[src/rtl/out_port_tx.sv]
// rtl/out_port_tx.sv - OUT instruction transmit FIFO with valid/ready output port
//
// Purpose: buffers 16-bit OUT values from the execute stage in a small FIFO and
// presents them to an external device over valid/ready. Raises stall to the
// hazard unit while the FIFO is full.
//
// Optional feature macro: OUT_PORT_PARITY_EN (adds the port_parity output).
//
// Ports:
//   clk          in   1       clock, all state on posedge
//   rst_n        in   1       asynchronous active-low reset
//   out_en       in   1       OUT instruction valid (write request)
//   out_data     in   DATA_W  value to transmit
//   stall        out  1       FIFO full; pipeline must hold the OUT
//   port_data    out  DATA_W  head-of-FIFO value
//   port_valid   out  1       port_data valid (FIFO non-empty)
//   port_ready   in   1       external device accepts port_data
//   fifo_count   out  CNT_W   occupancy 0..DEPTH
//   overflow     out  1       sticky: out_en seen while full
//   port_parity  out  1       even parity of port_data (OUT_PORT_PARITY_EN only)

module out_port_tx #(
    parameter int DATA_W = 16,
    parameter int DEPTH  = 4,
    parameter int CNT_W  = 3
) (
    input  logic              clk,
    input  logic              rst_n,
    input  logic              out_en,
    input  logic [DATA_W-1:0] out_data,
    output logic              stall,
    output logic [DATA_W-1:0] port_data,
    output logic              port_valid,
    input  logic              port_ready,
    output logic [CNT_W-1:0]  fifo_count,
    output logic              overflow
`ifdef OUT_PORT_PARITY_EN
    ,
    output logic              port_parity
`endif
);

    localparam int PTR_W = $clog2(DEPTH);

    logic [DATA_W-1:0] mem [DEPTH];
    logic [PTR_W-1:0]  wr_ptr;
    logic [PTR_W-1:0]  rd_ptr;
    logic [CNT_W-1:0]  count_q;
    logic              overflow_q;
    logic              full;
    logic              wr_fire;
    logic              rd_fire;

    // Full/empty come from the occupancy counter so the pointers can wrap
    // freely without an extra disambiguation bit.
    assign full       = (count_q == CNT_W'(DEPTH));
    assign stall      = full;
    assign port_valid = (count_q != '0);
    assign fifo_count = count_q;
    assign overflow   = overflow_q;

    assign wr_fire = out_en && !full;
    assign rd_fire = port_valid && port_ready;

    // Storage is not reset, so the head is masked while empty to keep
    // port_data at zero out of reset and whenever nothing is queued.
    assign port_data = port_valid ? mem[rd_ptr] : '0;

`ifdef OUT_PORT_PARITY_EN
    assign port_parity = ^port_data;
`endif

    always_ff @(posedge clk) begin
        if (wr_fire) begin
            mem[wr_ptr] <= out_data;
        end
    end

    always_ff @(posedge clk or negedge rst_n) begin
        if (!rst_n) begin
            wr_ptr     <= '0;
            rd_ptr     <= '0;
            count_q    <= '0;
            overflow_q <= 1'b0;
        end else begin
            if (wr_fire) begin
                wr_ptr <= wr_ptr + PTR_W'(1);
            end
            if (rd_fire) begin
                rd_ptr <= rd_ptr + PTR_W'(1);
            end
            case ({wr_fire, rd_fire})
                2'b10:   count_q <= count_q + CNT_W'(1);
                2'b01:   count_q <= count_q - CNT_W'(1);
                default: count_q <= count_q;
            endcase
            // A write attempted while full is dropped; remember it until reset.
            if (out_en && full) begin
                overflow_q <= 1'b1;
            end
        end
    end

endmodule

[config.mk]
export PLATFORM = asap7
export DESIGN_NAME = out_port_tx
export DESIGN_NICKNAME = d
export VERILOG_FILES = /design/src/rtl/out_port_tx.sv
export SDC_FILE = /design/constraint.sdc
export NUM_CORES = 1
export LEC_CHECK = 0
export ABC_AREA = 1
export BUFFER_PORTS_ARGS = -buffer_cell BUFx4_ASAP7_75t_R
export CAP_MARGIN = 20
export CORE_ASPECT_RATIO = 1.5
export CORE_MARGIN = 1
export CORE_UTILIZATION = 53
export CORNER = BC
export CTS_CLUSTER_SIZE = 30
export DETAILED_ROUTE_END_ITERATION = 10
export PLACE_DENSITY = 0.75
export SYNTH_ARGS = -nofsm -noshare
export SYNTH_HDL_FRONTEND = slang
export SYNTH_SLANG_ARGS = --single-unit
[constraint.sdc]
# times in ps, capacitances in fF
create_clock -name clk -period 210 [get_ports clk]
set_clock_uncertainty 20 [all_clocks]
set_input_delay 63 -clock clk [delete_from_list [all_inputs] [get_ports clk]]
set_output_delay 63 -clock clk [all_outputs]
set_load 2 [all_outputs]
[asap7_excerpts/config.mk]
# From asap7/config.mk (excerpt)
# A value set with ?= is a default, which the design's own settings replace.
export DONT_USE_CELLS          = *x1p*_ASAP7* *xp*_ASAP7*
export DONT_USE_CELLS          += SDF* ICG*
export MIN_ROUTING_LAYER       ?= M2
export MIN_CLK_ROUTING_LAYER   ?= M4
export MAX_ROUTING_LAYER       ?= M7
[asap7_excerpts/tech.lef]
# From asap7/lef/asap7_tech_1x_201209.lef (excerpt)
LAYER M1
  TYPE ROUTING ;
  DIRECTION VERTICAL ;
  PITCH 0.036 ;
  WIDTH 0.018 ;
END M1
LAYER M2
  TYPE ROUTING ;
  DIRECTION HORIZONTAL ;
  WIDTH 0.018 ;
  PITCH 0.045 0.036 ;
END M2
LAYER M3
  TYPE ROUTING ;
  DIRECTION VERTICAL ;
  PITCH 0.036 ;
  WIDTH 0.018 ;
END M3
LAYER M4
  TYPE ROUTING ;
  DIRECTION HORIZONTAL ;
  PITCH 0.048 ;
  WIDTH 0.024 ;
END M4
LAYER M5
  TYPE ROUTING ;
  DIRECTION VERTICAL ;
  PITCH 0.048 ;
  WIDTH 0.024 ;
END M5
LAYER M6
  TYPE ROUTING ;
  DIRECTION HORIZONTAL ;
  PITCH 0.064 ;
  WIDTH 0.032 ;
END M6
LAYER M7
  TYPE ROUTING ;
  DIRECTION VERTICAL ;
  PITCH 0.064 ;
  WIDTH 0.032 ;
  TYPE ROUTING ;
  DIRECTION VERTICAL ;
END M7
# From asap7/lef/asap7sc7p5t_28_R_1x_220121a.lef (excerpt)
SITE asap7sc7p5t
  CLASS CORE ;
  SIZE 0.054 BY 0.270 ;
END asap7sc7p5t
[asap7_excerpts/setRC.tcl]
# From asap7/setRC.tcl (excerpt)
# kohm/um and fF/um, for estimates until the routed wires are extracted.
set_layer_rc -layer M2 -resistance 4.62311E-02 -capacitance 1.84542E-01
set_layer_rc -layer M3 -resistance 3.63251E-02 -capacitance 1.53955E-01
set_layer_rc -layer M4 -resistance 2.03083E-02 -capacitance 1.89434E-01
set_layer_rc -layer M5 -resistance 1.93005E-02 -capacitance 1.71593E-01
set_layer_rc -layer M6 -resistance 1.18619E-02 -capacitance 1.76146E-01
set_layer_rc -layer M7 -resistance 1.25311E-02 -capacitance 1.47030E-01
set_wire_rc -signal -resistance 3.23151E-02 -capacitance 1.73323E-01
set_wire_rc -clock -resistance 5.13971E-02 -capacitance 1.44549E-01
[asap7_excerpts/cells.lib]
/* Parts of the Liberty data used for synthesis and timing (excerpt, values as in the source).
   Cells: for some kinds of gate, the type with the most instances after synthesis (run 1). Some
   cells of the worst setup path after synthesis (run 1) are included. Delay tables are given for
   some arcs of that path, cut to the rows and columns near its slews and loads. Of an arc's
   conditions, only those that set its delay on the path are kept. Units and nominal conditions, the
   same in each file, are given once. Other cells, attributes and tables are omitted. */
/* asap7/lib/NLDM/asap7sc7p5t_AO_RVT_FF_nldm_211120.lib.gz */
library (asap7sc7p5t_AO_RVT_FF_nldm_211120) {
  delay_model : table_lookup;
  capacitive_load_unit (1,ff);
  leakage_power_unit : "1pW";
  time_unit : "1ps";
  voltage_unit : "1V";
  input_threshold_pct_fall : 50;
  input_threshold_pct_rise : 50;
  nom_temperature : 0;
  nom_voltage : 0.77;
  output_threshold_pct_fall : 50;
  output_threshold_pct_rise : 50;
  slew_lower_threshold_pct_fall : 10;
  slew_lower_threshold_pct_rise : 10;
  slew_upper_threshold_pct_fall : 90;
  slew_upper_threshold_pct_rise : 90;
  operating_conditions (PVT_0P77V_0C) {
    process : 1;
    temperature : 0;
    voltage : 0.77;
  }
  lu_table_template (delay_template_7x7_x1) {
    variable_1 : input_net_transition;
    variable_2 : total_output_net_capacitance;
  }
  cell (AO21x1_ASAP7_75t_R) {
    area : 0.08748;
    leakage_power () {
      value : 82.0151;
    }
    pin (Y) {
      direction : output;
      function : "(A1 * A2) + (B)";
      max_capacitance : 46.08;
    }
    pin (A1) {
      direction : input;
      capacitance : 0.620008;
    }
    pin (A2) {
      direction : input;
      capacitance : 0.634173;
    }
    pin (B) {
      direction : input;
      capacitance : 0.634463;
    }
  }
  cell (AOI21x1_ASAP7_75t_R) {
    area : 0.11664;
    pin (Y) {
      direction : output;
      function : "(!A1 * !B) + (!A2 * !B)";
      max_capacitance : 23.04;
      timing () {
        related_pin : "B";
        timing_sense : negative_unate;
        timing_type : combinational;
        when : "(A1 * !A2)";
        cell_rise (delay_template_7x7_x1) {
          index_1 ("20, 40");
          index_2 ("0.72, 1.44, 2.88");
          values ( \
            "11.4443, 13.8547, 17.8818", \
            "14.6526, 17.8209, 23.0963" \
          );
        }
      }
    }
    pin (A1) {
      direction : input;
      capacitance : 1.23979;
    }
    pin (A2) {
      direction : input;
      capacitance : 1.08977;
    }
    pin (B) {
      direction : input;
      capacitance : 1.24162;
    }
  }
}
/* asap7/lib/NLDM/asap7sc7p5t_INVBUF_RVT_FF_nldm_220122.lib.gz */
library (asap7sc7p5t_INVBUF_RVT_FF_nldm_211120) {
  lu_table_template (delay_template_7x7_x1) {
    variable_1 : input_net_transition;
    variable_2 : total_output_net_capacitance;
  }
  cell (BUFx3_ASAP7_75t_R) {
    area : 0.08748;
    pin (Y) {
      direction : output;
      function : "A";
      max_capacitance : 92.16;
      timing () {
        related_pin : "A";
        timing_sense : positive_unate;
        timing_type : combinational;
        cell_fall (delay_template_7x7_x1) {
          index_1 ("20, 40");
          index_2 ("5.76, 11.52, 23.04, 46.08");
          values ( \
            "21.196, 26.0084, 35.091, 52.977", \
            "26.0286, 30.9357, 40.0614, 57.9568" \
          );
        }
      }
    }
    pin (A) {
      direction : input;
      capacitance : 0.693513;
    }
  }
  cell (INVx1_ASAP7_75t_R) {
    area : 0.04374;
    leakage_power () {
      value : 32.6162;
    }
    pin (Y) {
      direction : output;
      function : "!A";
      max_capacitance : 46.08;
    }
    pin (A) {
      direction : input;
      capacitance : 0.683716;
    }
  }
  cell (INVx2_ASAP7_75t_R) {
    area : 0.05832;
    pin (Y) {
      direction : output;
      function : "!A";
      max_capacitance : 92.16;
      timing () {
        related_pin : "A";
        timing_sense : negative_unate;
        timing_type : combinational;
        cell_fall (delay_template_7x7_x1) {
          index_1 ("10, 20, 40, 80");
          index_2 ("2.88, 5.76, 11.52");
          values ( \
            "7.70026, 11.1566, 17.8942", \
            "9.84565, 14.151, 21.0103", \
            "12.6278, 18.3764, 26.9845", \
            "15.9492, 23.5895, 35.3561" \
          );
        }
      }
    }
    pin (A) {
      direction : input;
      capacitance : 1.32045;
    }
  }
}
/* asap7/lib/NLDM/asap7sc7p5t_OA_RVT_FF_nldm_211120.lib.gz */
library (asap7sc7p5t_OA_RVT_FF_nldm_211120) {
  cell (OAI21x1_ASAP7_75t_R) {
    area : 0.11664;
    leakage_power () {
      value : 91.5746;
    }
    pin (Y) {
      direction : output;
      function : "(!A1 * !A2) + (!B)";
      max_capacitance : 46.08;
    }
    pin (A1) {
      direction : input;
      capacitance : 1.23921;
    }
    pin (A2) {
      direction : input;
      capacitance : 1.07892;
    }
    pin (B) {
      direction : input;
      capacitance : 1.37889;
    }
  }
}
/* asap7/lib/NLDM/asap7sc7p5t_SIMPLE_RVT_FF_nldm_211120.lib.gz */
library (asap7sc7p5t_SIMPLE_RVT_FF_nldm_250407) {
  lu_table_template (delay_template_7x7) {
    variable_1 : input_net_transition;
    variable_2 : total_output_net_capacitance;
  }
  cell (AND2x2_ASAP7_75t_R) {
    area : 0.08748;
    pin (Y) {
      direction : output;
      function : "(A * B)";
      max_capacitance : 92.16;
      timing () {
        related_pin : "B";
        timing_sense : positive_unate;
        timing_type : combinational;
        cell_fall (delay_template_7x7) {
          index_1 ("10, 20, 40, 80");
          index_2 ("2.88, 5.76, 11.52");
          values ( \
            "17.8149, 21.6388, 28.6146", \
            "20.9977, 24.8384, 31.8057", \
            "25.9486, 29.8863, 36.932", \
            "32.9329, 37.0757, 44.2087" \
          );
        }
      }
    }
    pin (A) {
      direction : input;
      capacitance : 0.565527;
    }
    pin (B) {
      direction : input;
      capacitance : 0.577011;
    }
  }
  cell (NAND2x1_ASAP7_75t_R) {
    area : 0.08748;
    cell_leakage_power : 73.0228;
    leakage_power () {
      value : 73.0228;
    }
    pin (Y) {
      direction : output;
      function : "(!A) + (!B)";
      max_capacitance : 46.08;
      timing () {
        related_pin : "B";
        timing_sense : negative_unate;
        timing_type : combinational;
        cell_rise (delay_template_7x7) {
          index_1 ("10, 20");
          index_2 ("2.88, 5.76");
          values ( \
            "13.8902, 21.6295", \
            "17.2648, 25.0184" \
          );
        }
      }
    }
    pin (A) {
      direction : input;
      capacitance : 1.07898;
    }
    pin (B) {
      direction : input;
      capacitance : 1.08055;
    }
  }
}
/* asap7/lib/NLDM/asap7sc7p5t_SEQ_RVT_FF_nldm_220123.lib */
library (asap7sc7p5t_SEQ_RVT_FF_nldm_220123) {
  lu_table_template (delay_template_7x7) {
    variable_1 : input_net_transition;
    variable_2 : total_output_net_capacitance;
  }
  cell (DFFASRHQNx1_ASAP7_75t_R) {
    area : 0.37908;
    pin (QN) {
      direction : output;
      function : "IQN";
      max_capacitance : 46.08;
      timing () {
        related_pin : "CLK";
        timing_sense : non_unate;
        timing_type : rising_edge;
        cell_fall (delay_template_7x7) {
          index_1 ("5, 10, 20");
          index_2 ("2.88, 5.76");
          values ( \
            "46.7566, 56.3899", \
            "48.2945, 57.9249", \
            "51.0991, 60.73" \
          );
        }
      }
    }
    pin (CLK) {
      direction : input;
      capacitance : 0.503152;
    }
    pin (D) {
      direction : input;
      capacitance : 0.623429;
    }
    pin (RESETN) {
      direction : input;
      capacitance : 0.802909;
    }
    pin (SETN) {
      direction : input;
      capacitance : 1.16446;
    }
    ff (IQN,IQNN) {
      clear : "!SETN";
      clocked_on : "CLK";
      next_state : "!D";
      preset : "!RESETN";
    }
  }
  cell (DFFHQNx1_ASAP7_75t_R) {
    area : 0.2916;
    leakage_power () {
      value : 150.698;
    }
    pin (QN) {
      direction : output;
      function : "IQN";
      max_capacitance : 46.08;
    }
    pin (CLK) {
      direction : input;
      capacitance : 0.52201;
    }
    pin (D) {
      direction : input;
      capacitance : 0.62135;
    }
    ff (IQN,IQNN) {
      clocked_on : "CLK";
      next_state : "!D";
    }
  }
}
Word-level counts from Yosys, hierarchy flattened
Memories as Yosys holds them, arrays and structs flattened.
Cells that the tools add are included.
{ "classes": {"add_sub_neg": 4, "n_eq_ne": 3, "muxes": 4, "reduce_logical": 6} }
{ "op_table": {"columns": ["op", "n"], "rows": [
  ["16-bit two-way mux", 1],
  ["3-bit case mux with 2 select lines", 1],
  ["2-bit by 1-bit adder with 2-bit output (second input constant)", 2],
  ["3-bit by 1-bit adder with 3-bit output (second input constant)", 1],
  ["3-bit equality test (second input constant)", 1],
  ["1-bit logical AND", 3],
  ["3-bit nonzero test", 1],
  ["3-bit by 1-bit subtractor with 3-bit output (second input constant)", 1],
  ["2-bit by 1-bit equality test with 1-bit output (second input constant)", 1],
  ["2-bit equality test (second input constant)", 1],
  ["1-bit two-way mux", 2],
  ["2-bit nonzero test", 1],
  ["1-bit logical NOT", 1]
]} }
{ "word_totals": {"ff_bits": 8, "ramBits": 64, "inputBits": 20, "out_inout_bits": 22, "mem_count": 1} }
{ "mem_list": {"columns": ["name", "words", "width", "read_ports", "rd_clocked_by_memory_dff", "write_ports", "line_no", "rtl"], "rows": [
  ["mem", 4, 16, 1, 0, 1, "45", "logic [DATA_W-1:0] mem [DEPTH];"]
]} }

Logic depth before layout (Yosys ltp)
Gate-level depths: netlist (run 1).
{ "depth": {"depth_word": 5, "ltp_mapped": 7} }

Worst setup path before layout (run 1)
No wires, ideal clock.
{ "synth_path": {"kind": "reg-to-output", "start": "register count_q[0] (netlist: fifo_count[0])", "end": "output port port_data[10]", "arrival_time_ps": 164.1, "t_required_ps": 127.0, "slack_ps": -37.1, "path_stages_with_launch": 6, "cell_sequence": "DFFASRHQNx1 -> AND2x2 -> NAND2x1 -> INVx2 -> BUFx3 -> AOI21x1"} }
{ "synth_between": {"elab_chain_cells": 2} }
{ "synth_lines": {"columns": ["element", "line_no", "rtl"], "rows": [
  ["from (decl)", "48", "logic [CNT_W-1:0] count_q;"],
  ["from (signal assigned)", "93", "2'b10: count_q <= count_q + CNT_W'(1);"],
  ["from (signal assigned)", "94", "2'b01: count_q <= count_q - CNT_W'(1);"],
  ["from (signal assigned)", "95", "default: count_q <= count_q;"],
  ["3-bit nonzero test", "58", "assign port_valid = (count_q != '0);"],
  ["net port_valid", "33", "output logic port_valid,"],
  ["16-bit two-way mux", "67", "assign port_data = port_valid ? mem[rd_ptr] : '0;"],
  ["to (decl)", "32", "output logic [DATA_W-1:0] port_data,"]
]} }
The timed path passes the listed nets, and every way through them passes these cells.

Final worst setup path (run 1)
{ "layout_path": {"start": "register rd_ptr[1]", "end": "output port port_data[12]"} }
{ "layout_between": {"elab_chain_cells": 2} }
{ "layout_lines": {"columns": ["element", "line_no", "rtl"], "rows": [
  ["from (decl)", "47", "logic [PTR_W-1:0] rd_ptr;"],
  ["from (signal assigned)", "90", "rd_ptr <= rd_ptr + PTR_W'(1);"],
  ["memory 4 x 16 bit", null, null],
  ["16-bit two-way mux", "67", null]
]} }
No other way between the ends.

Cells and area after synthesis (run 1), for the excerpt's cell types
{ "synth_cell_usage": {"columns": ["cell", "n", "total_area_um2"], "rows": [
  ["INVx1", 89, 3.893],
  ["NAND2x1", 72, 6.299],
  ["OAI21x1", 67, 7.815],
  ["AO21x1", 66, 5.774],
  ["DFFHQNx1", 64, 18.662],
  ["AOI21x1", 21, 2.449],
  ["DFFASRHQNx1", 8, 3.033],
  ["BUFx3", 6, 0.525],
  ["AND2x2", 2, 0.175],
  ["INVx2", 2, 0.117],
  ["other types (9)", 36, 4.170],
  ["all cells", 433, 52.911]
]} }

Slew, load and delay along the worst setup path after synthesis (run 1)
No wires, ideal clock.
{ "synth_launch": {"kind": "reg-to-output", "launch_clock_arrival_ps": 0.0} }
{ "synth_arcs": {"columns": ["cell", "arc", "edge_in_out", "input_transition_ps", "fanout", "load_fF", "arc_delay_ps", "out_arrival_ps"], "rows": [
  ["DFFASRHQNx1", "CLK -> QN", "rise -> fall", 0.0, 5, 5.66, 54.5, 54.5],
  ["AND2x2", "B -> Y", "fall -> fall", 40.0, 5, 5.44, 29.5, 84.0],
  ["NAND2x1", "B -> Y", "fall -> rise", 17.5, 2, 3.32, 17.6, 101.6],
  ["INVx2", "A -> Y", "rise -> fall", 25.8, 7, 8.13, 18.4, 120.0],
  ["BUFx3", "A -> Y", "fall -> fall", 24.7, 10, 12.39, 27.9, 147.9],
  ["AOI21x1", "B -> Y", "fall -> rise", 23.6, 1, 2.00, 16.2, 164.1]
]} }
{ "synth_capture": {"arrival_time_ps": 164.1, "t_required_ps": 127.0, "slack_ps": -37.1} }

==> flow_summary.toml, run 1 <==
[worst_hold_path]
hold_path_class = "input port to asynchronous set/reset pin"

[detailed_routing]
ant_nets = 0
post-route-drc-count = 0
drt_first_pass_iters = 4
routedWlPerCell_um = 1.81
num_vias = 4142
viasPerCell = 6.16
wl_mm = 1.22
first_iter_violations = 79

[setup_path]
worstPathMaxFanout = 6
cp-start-kind = "flip-flop"
r2r_setup_slack_ps = -20
max_stage_delay_ps = 49
cp_slowest_cell = "DFFASRHQNx1"
path_cells = "BUFx3, BUFx6f, AO21x1, AO21x1, AOI21x1, BUFx4f"
required_ps = 127
crit_path_end_kind = "output port"
arrival_ps = 197
cp_common_cell = "AO21x1"
crit_family = "buffers and inverters"
crit_type = "flip-flop to output port"
cp.buffers_inverters = 3

[grt]
grt_pass1_wl_mm = 1.65
gr-total-overflow = 0
grt_pass1_vias = 3736
grt_max_degree = 19
grt_util_all_layers = 0.0920

[cells_and_area]
diodes = 0
multi_input_area_sq_um = 28.8
fillers = 413
ff_latch_area_sq_um = 21.7
drive_above_1_share = 0.433
nets = 598
syn2layout_area_growth_pct = 43.0

[clock_tree]
cts_buffers = 9
cts_buffer_depth = 2
h-tree-depth = 3
root_buffer = "BUFx4"
clkTransAtPathRegs_ps = 17
worstSkewPairLatency_ps = 46
tritoncts = "done"
cts_sinks = 72

[placement]
portBuffers = 41
place.gp.congestion = 0.525
hpwlAfterDp_um = 648
preCtsSetupSlack_ps = -18.2

[logic_synthesis]
yosysWarningCount = 1
synth-seq-cells = 72
yosysMostFrequentCell = "INVx1"
ys.flop_type = "DFFHQNx1"
yosys.area.top_type_share = 0.353
synth_fa_ha_area_frac = 0
synth_comb_area_leader = "compound AO/OA/AOI/OAI gates"
syn_avg_cell_area_sq_um = 0.122
syn_inst = 433
synthTopCellsByArea = "DFFHQNx1 35%, OAI21x1 15%, NAND2x1 12%"
netlist_area_sq_um = 52.9
yosys.area_share.xor_xnor = 0.0182
yosysUniqueCellTypes = 19
async_flop_share = 0.111
ys_seq_area_frac = 0.410
synth_top_area_cell = "DFFHQNx1"
synth_compound_area_frac = 0.303
ys_top_cells_by_count = "89 x INVx1, 72 x NAND2x1, 67 x OAI21x1"
yosys.area_share.simple = 0.150

[run]
cap_violations = 0

[outcome]
violations = "negative setup slack"
status = "finished, violations left"

[floorplan]
start_util = 0.538
core_area_sq_um = 98.4
die_h_um = 14.2
die_x_um = 10.2
die_area_sq_um = 145
io-pin-count = 42
rows = 45

[sta]
max-slew-margin-rel = 0.825
rsz0062_at_grt = "yes"
drv_slew = 0
setup_viol = 86
finalCriticalPeriod_ps = 280
worst_pin_slew_ps = 55.9
max_freq_mhz = 3570
finalHoldViolations = 0
fin_ws_ps = -70.4
period_share = 1.34

[pwr]
leakagePower_nw = 51.3
p_total_w = 0.00408
cellPowerDensity_mw_per_mm2 = 53900
peakVddDrop_mv = 12.7
routing by layer:
| layer | track usage | wire length [um] | vias to the layer above |
|---|---|---|---|
| M1 | - | - | 1622 |
| M2 | 0.187 | 381 | 2264 |
| M3 | 0.201 | 689 | 222 |
| M4 | 0.0282 | 114 | 34 |
| M5 | 0.0293 | 30 | 0 |
| M6 | 0 | 0 | 0 |
| M7 | 0 | 0 | - |
registers in the layout, summed over array words and instances (netlist names):
name,cells
fifo_count,3
mem,64
overflow,1
rd_ptr,2
wr_ptr,2
final cells by class:
type | count | area share
Clock buffer | 13 | 0.0183
Clock inverter | 2 | 0.00193
Inverter | 91 | 0.0553
Multi-Input combinational cell | 246 | 0.381
Sequential cell | 72 | 0.287
Tap cell | 90 | 0.0347
Tie cell | 8 | 0.00463
Timing Repair Buffer | 150 | 0.217
cell usage in the layout (no fill, tap or decap), drive strengths merged:
cell and count:
XOR2 5, BUF 163, AND2 2, NOR2 7, DFFASRHQN 8, INV 93, TIEHI 8, AOI21 21
DFFHQN 64, AO21 66, NAND2 77, XNOR2 1, OAI21 67
cell families (layout without fill, tap and decap cells):
logic type,Yosys count,after routing
buffers and inverters,114,256
other,1,8
AO/OA/AOI/OAI,154,154
flip-flops,72,72
AND/OR/NAND/NOR,86,86
XOR/XNOR,6,6
what timing repair did:
item / 4_1_cts / 5_1_grt
pin swaps: 14 / 44
hold buffers: 1 / 0
endpoints found under the setup margin: 21 / 87
setup buffers: 20 / 49
gates cloned: 6 / 8
hold endpoints to repair: 8 / 0
gates resized for setup: 63 / 89
report_power, final:
part | internal [W] | switching [W]
Sequential | 0.000976 | 0.000160
Clock | 0.000153 | 0.000183
Combinational | 0.00131 | 0.00130
Total | 0.00244 | 0.00164
per-stage QoR:
step | cells | setup TNS [ps] | util | hold WS, ps | instance area (sq um)
finish | 672 | -2081 | 0.769 | 4.74 | 75.7
global route | 672 | -2642 | 0.769 | 2.67 | 75.7
CTS | 618 | -2113 | 0.677 | 3.81 | 66.6
detailed placement | 577 | -272 | 0.621 | 26.5 | 61.1
global placement | 577 | -242 | 0.621 | 26.2 | 61.1
floorplan | 440 | -144 | - | 25.1 | 53.7
final timing paths:
path	start	cells after the start	to
min in group clk	out_data[1]	3	mem[2][1]
worst min-delay path	rst_n	2	fifo_count[1]
worst max register to register	fifo_count[2]	8	mem[2][3]
worst min register to register	mem[1][15]	3	mem[1][15]
max in group asynchronous	rst_n	2	wr_ptr[0]
worst max-delay path	rd_ptr[1]	6	port_data[12]
Power figures use the tool's default switching activity.
==> inputs of run 2 (changes only) <==
--- a/config.mk
+++ b/config.mk
@@ -10,11 +10,11 @@
 export CAP_MARGIN = 20
 export CORE_ASPECT_RATIO = 1.5
 export CORE_MARGIN = 1
-export CORE_UTILIZATION = 53
+export CORE_UTILIZATION = 59
 export CORNER = BC
 export CTS_CLUSTER_SIZE = 30
 export DETAILED_ROUTE_END_ITERATION = 10
-export PLACE_DENSITY = 0.75
+export PLACE_DENSITY = 0.79
 export SYNTH_ARGS = -nofsm -noshare
 export SYNTH_HDL_FRONTEND = slang
 export SYNTH_SLANG_ARGS = --single-unit
==> constraint.sdc (replaced) <==
# times in ps, capacitances in fF
create_clock -name clk -period 280 [get_ports clk]
set_clock_uncertainty 20 [all_clocks]
set_input_delay 84 -clock clk [delete_from_list [all_inputs] [get_ports clk]]
set_output_delay 84 -clock clk [all_outputs]
set_load 2 [all_outputs]
==> run 2 against run 1 <==
Via count shrank 14%. Die area fell by 8.5%. First-iteration DRC count down 63%. Register-to-register slack gained 66 ps. Sequential power decreased by 26%. Count of clock-buffer cells in the layout increased by 2. The run still ends with negative setup slack unresolved. Largest cell class unchanged. Combinational power fell by 45%. Cell count is 14% lower. Sequential share of layout area increased by 5.5 points. Wire length down 23%.
==> flow_summary.toml, run 2 (same netlist as run 1, synthesis figures left out) <==
[outcome]
status = "finished, violations left"
violations = "negative setup slack"

[clock_tree]
cts_buffers = 9
tritoncts = "done"
worstSkewPairLatency_ps = 46
postCtsHoldBufs = 0
cts_sinks = 72
clkTransAtPathRegs_ps = 17
root_buffer = "BUFx4"
h-tree-depth = 3
cts_buffer_depth = 2

[sta]
finalCriticalPeriod_ps = 295
fin_ws_ps = -14.9
setup_viol = 16
tns_ps = -219
period_share = 1.05
worst_pin_slew_ps = 61.0
finalHoldViolations = 0
max_freq_mhz = 3390
fin_hold_ws_ps = 14.4
max-slew-margin-rel = 0.809
drv_slew = 0
rsz0062_at_grt = "yes"

[pwr]
peakVddDrop_mv = 11.8
leakagePower_nw = 35.8
p_total_w = 0.00267
cellPowerDensity_mw_per_mm2 = 42100

[setup_path]
crit_path_end_kind = "output port"
crit_type = "flip-flop to output port"
r2r_cells = 7
rr_startpoint = "fifo_count[2]"
timing.rr.end = "mem[1][11]"
r2r_setup_slack_ps = 47
crit_end = "port_data[9]"
startpoint = "rd_ptr[1]"
worstPathMaxFanout = 8
required_ps = 176
cp_common_cell = "AO21x1"
cp_slowest_cell = "DFFASRHQNx1"
arrival_ps = 191
path_cells = "BUFx3, BUFx6f, AO21x1, AO21x1, AOI21x1, BUFx4f"
max_stage_delay_ps = 47
cp-start-kind = "flip-flop"

[grt]
grt_util_all_layers = 0.0934
grt_pass1_vias = 3448
gr-total-overflow = 0
grt_pass1_wl_mm = 1.56
grt_max_degree = 19

[detailed_routing]
routedWlPerCell_um = 1.62
post-route-drc-count = 0
num_vias = 3567
ant_nets = 0
viasPerCell = 6.15
first_iter_violations = 29
wl_um = 938
drt_first_pass_iters = 2

[placement]
place.gp.congestion = 0.530
hpwlAfterDp_um = 606
preCtsSetupSlack_ps = 18.3
portBuffers = 41

[cells_and_area]
syn2layout_area_growth_pct = 19.9
layout_commonest_cell = "INVx1"
largest_reg_flops = 64
final_cell_mix = "87 x INVx1, 71 x NAND2x1, 67 x OAI21x1, 66 x AO21x1, 64 x DFFHQNx1"
drive_above_1_share = 0.200
fillers = 467
diodes = 0
nets = 511
regMostFlops = "mem"

[floorplan]
die_x_um = 9.73
rows = 42
io-pin-count = 42
die_area_sq_um = 132
start_util = 0.608
die_h_um = 13.6
core_area_sq_um = 87.0

[worst_hold_path]
hold_path_class = "input port to asynchronous set/reset pin"

[run]
cap_violations = 0
==> run 2: cell types whose count changed in the layout (fill, tap and decap cells not counted), moves of 2 or more <==
cell / previous run / this run
NAND2x2: 69 / 6
BUFx3: 71 / 7
BUFx6f: 32 / 9
INVx1: 85 / 87
NAND2x1: 8 / 71
BUFx4f: 25 / 19
NOR2x2: 4 / 2
BUFx12: 0 / 5
NOR2x1: 3 / 5
BUFx4: 31 / 34
==> run 2: layout make-up <==
type / instances / area, sq um / area share
clock buffer: 15 / 2.52 / 0.0398
tie: 8 / 0.350 / 0.00551
timing repair buffer: 62 / 7.22 / 0.114
tap: 84 / 2.45 / 0.0386
multi-input combinational: 246 / 25.0 / 0.394
timing repair inverter: 1 / 0.0729 / 0.00115
sequential: 72 / 21.7 / 0.342
clock inverter: 1 / 0.0729 / 0.00115
inverter: 91 / 4.08 / 0.0643
==> run 2: routing by layer <==
metal | vias up | wire [um] | GRT usage
M1 | 1449 | - | -
M2 | 1909 | 330 | 0.191
M3 | 176 | 490 | 0.201
M4 | 33 | 81 | 0.0224
M5 | 0 | 35 | 0.0398
M6 | 0 | 0 | 0
M7 | - | 0 | 0
==> run 2: how the worst min path moves through the flow <==
stage | slack [ps] | start | to
2_1_floorplan | 25 | mem[1][0] | mem[1][0]
3_3_place_gp | 26 | overflow | overflow
3_5_place_dp | 26 | overflow | overflow
4_1_cts | 13 | rst_n | fifo_count[2]
5_1_grt | 12 | rst_n | wr_ptr[1]
6_report | 14 | rst_n | fifo_count[2]
==> run 2: report_power, final <==
part,total (W),internal (W),switching (W)
Combinational,0.00144,0.000675,0.000765
Sequential,0.000843,0.000732,0.000111
Clock,0.000387,0.000245,0.000141
Total,0.00267,0.00165,0.00102
==> run 2: what timing repair did <==
action | 4_1_cts | 5_1_grt
setup buffers | 1 | 0
pin swaps | 9 | 8
setup endpoints to repair | 16 | 16
gates resized for setup | 37 | 3
cloned | 6 | 0
==> run 2: critical path, delay by kind of cell (launching register included) <==
kind / cells / cell delay (ps)
buf+inv: 3 / 53
compound gates: 3 / 43
flops: 1 / 47
==> run 2: through the flow <==
stage	area, sq um	instances	util
after floorplan	53.2	440	-
after global placement	59.3	557	0.682
after detailed placement	59.3	557	0.682
after CTS	63.4	580	0.729
after global routing	63.5	580	0.730
final	63.5	580	0.730
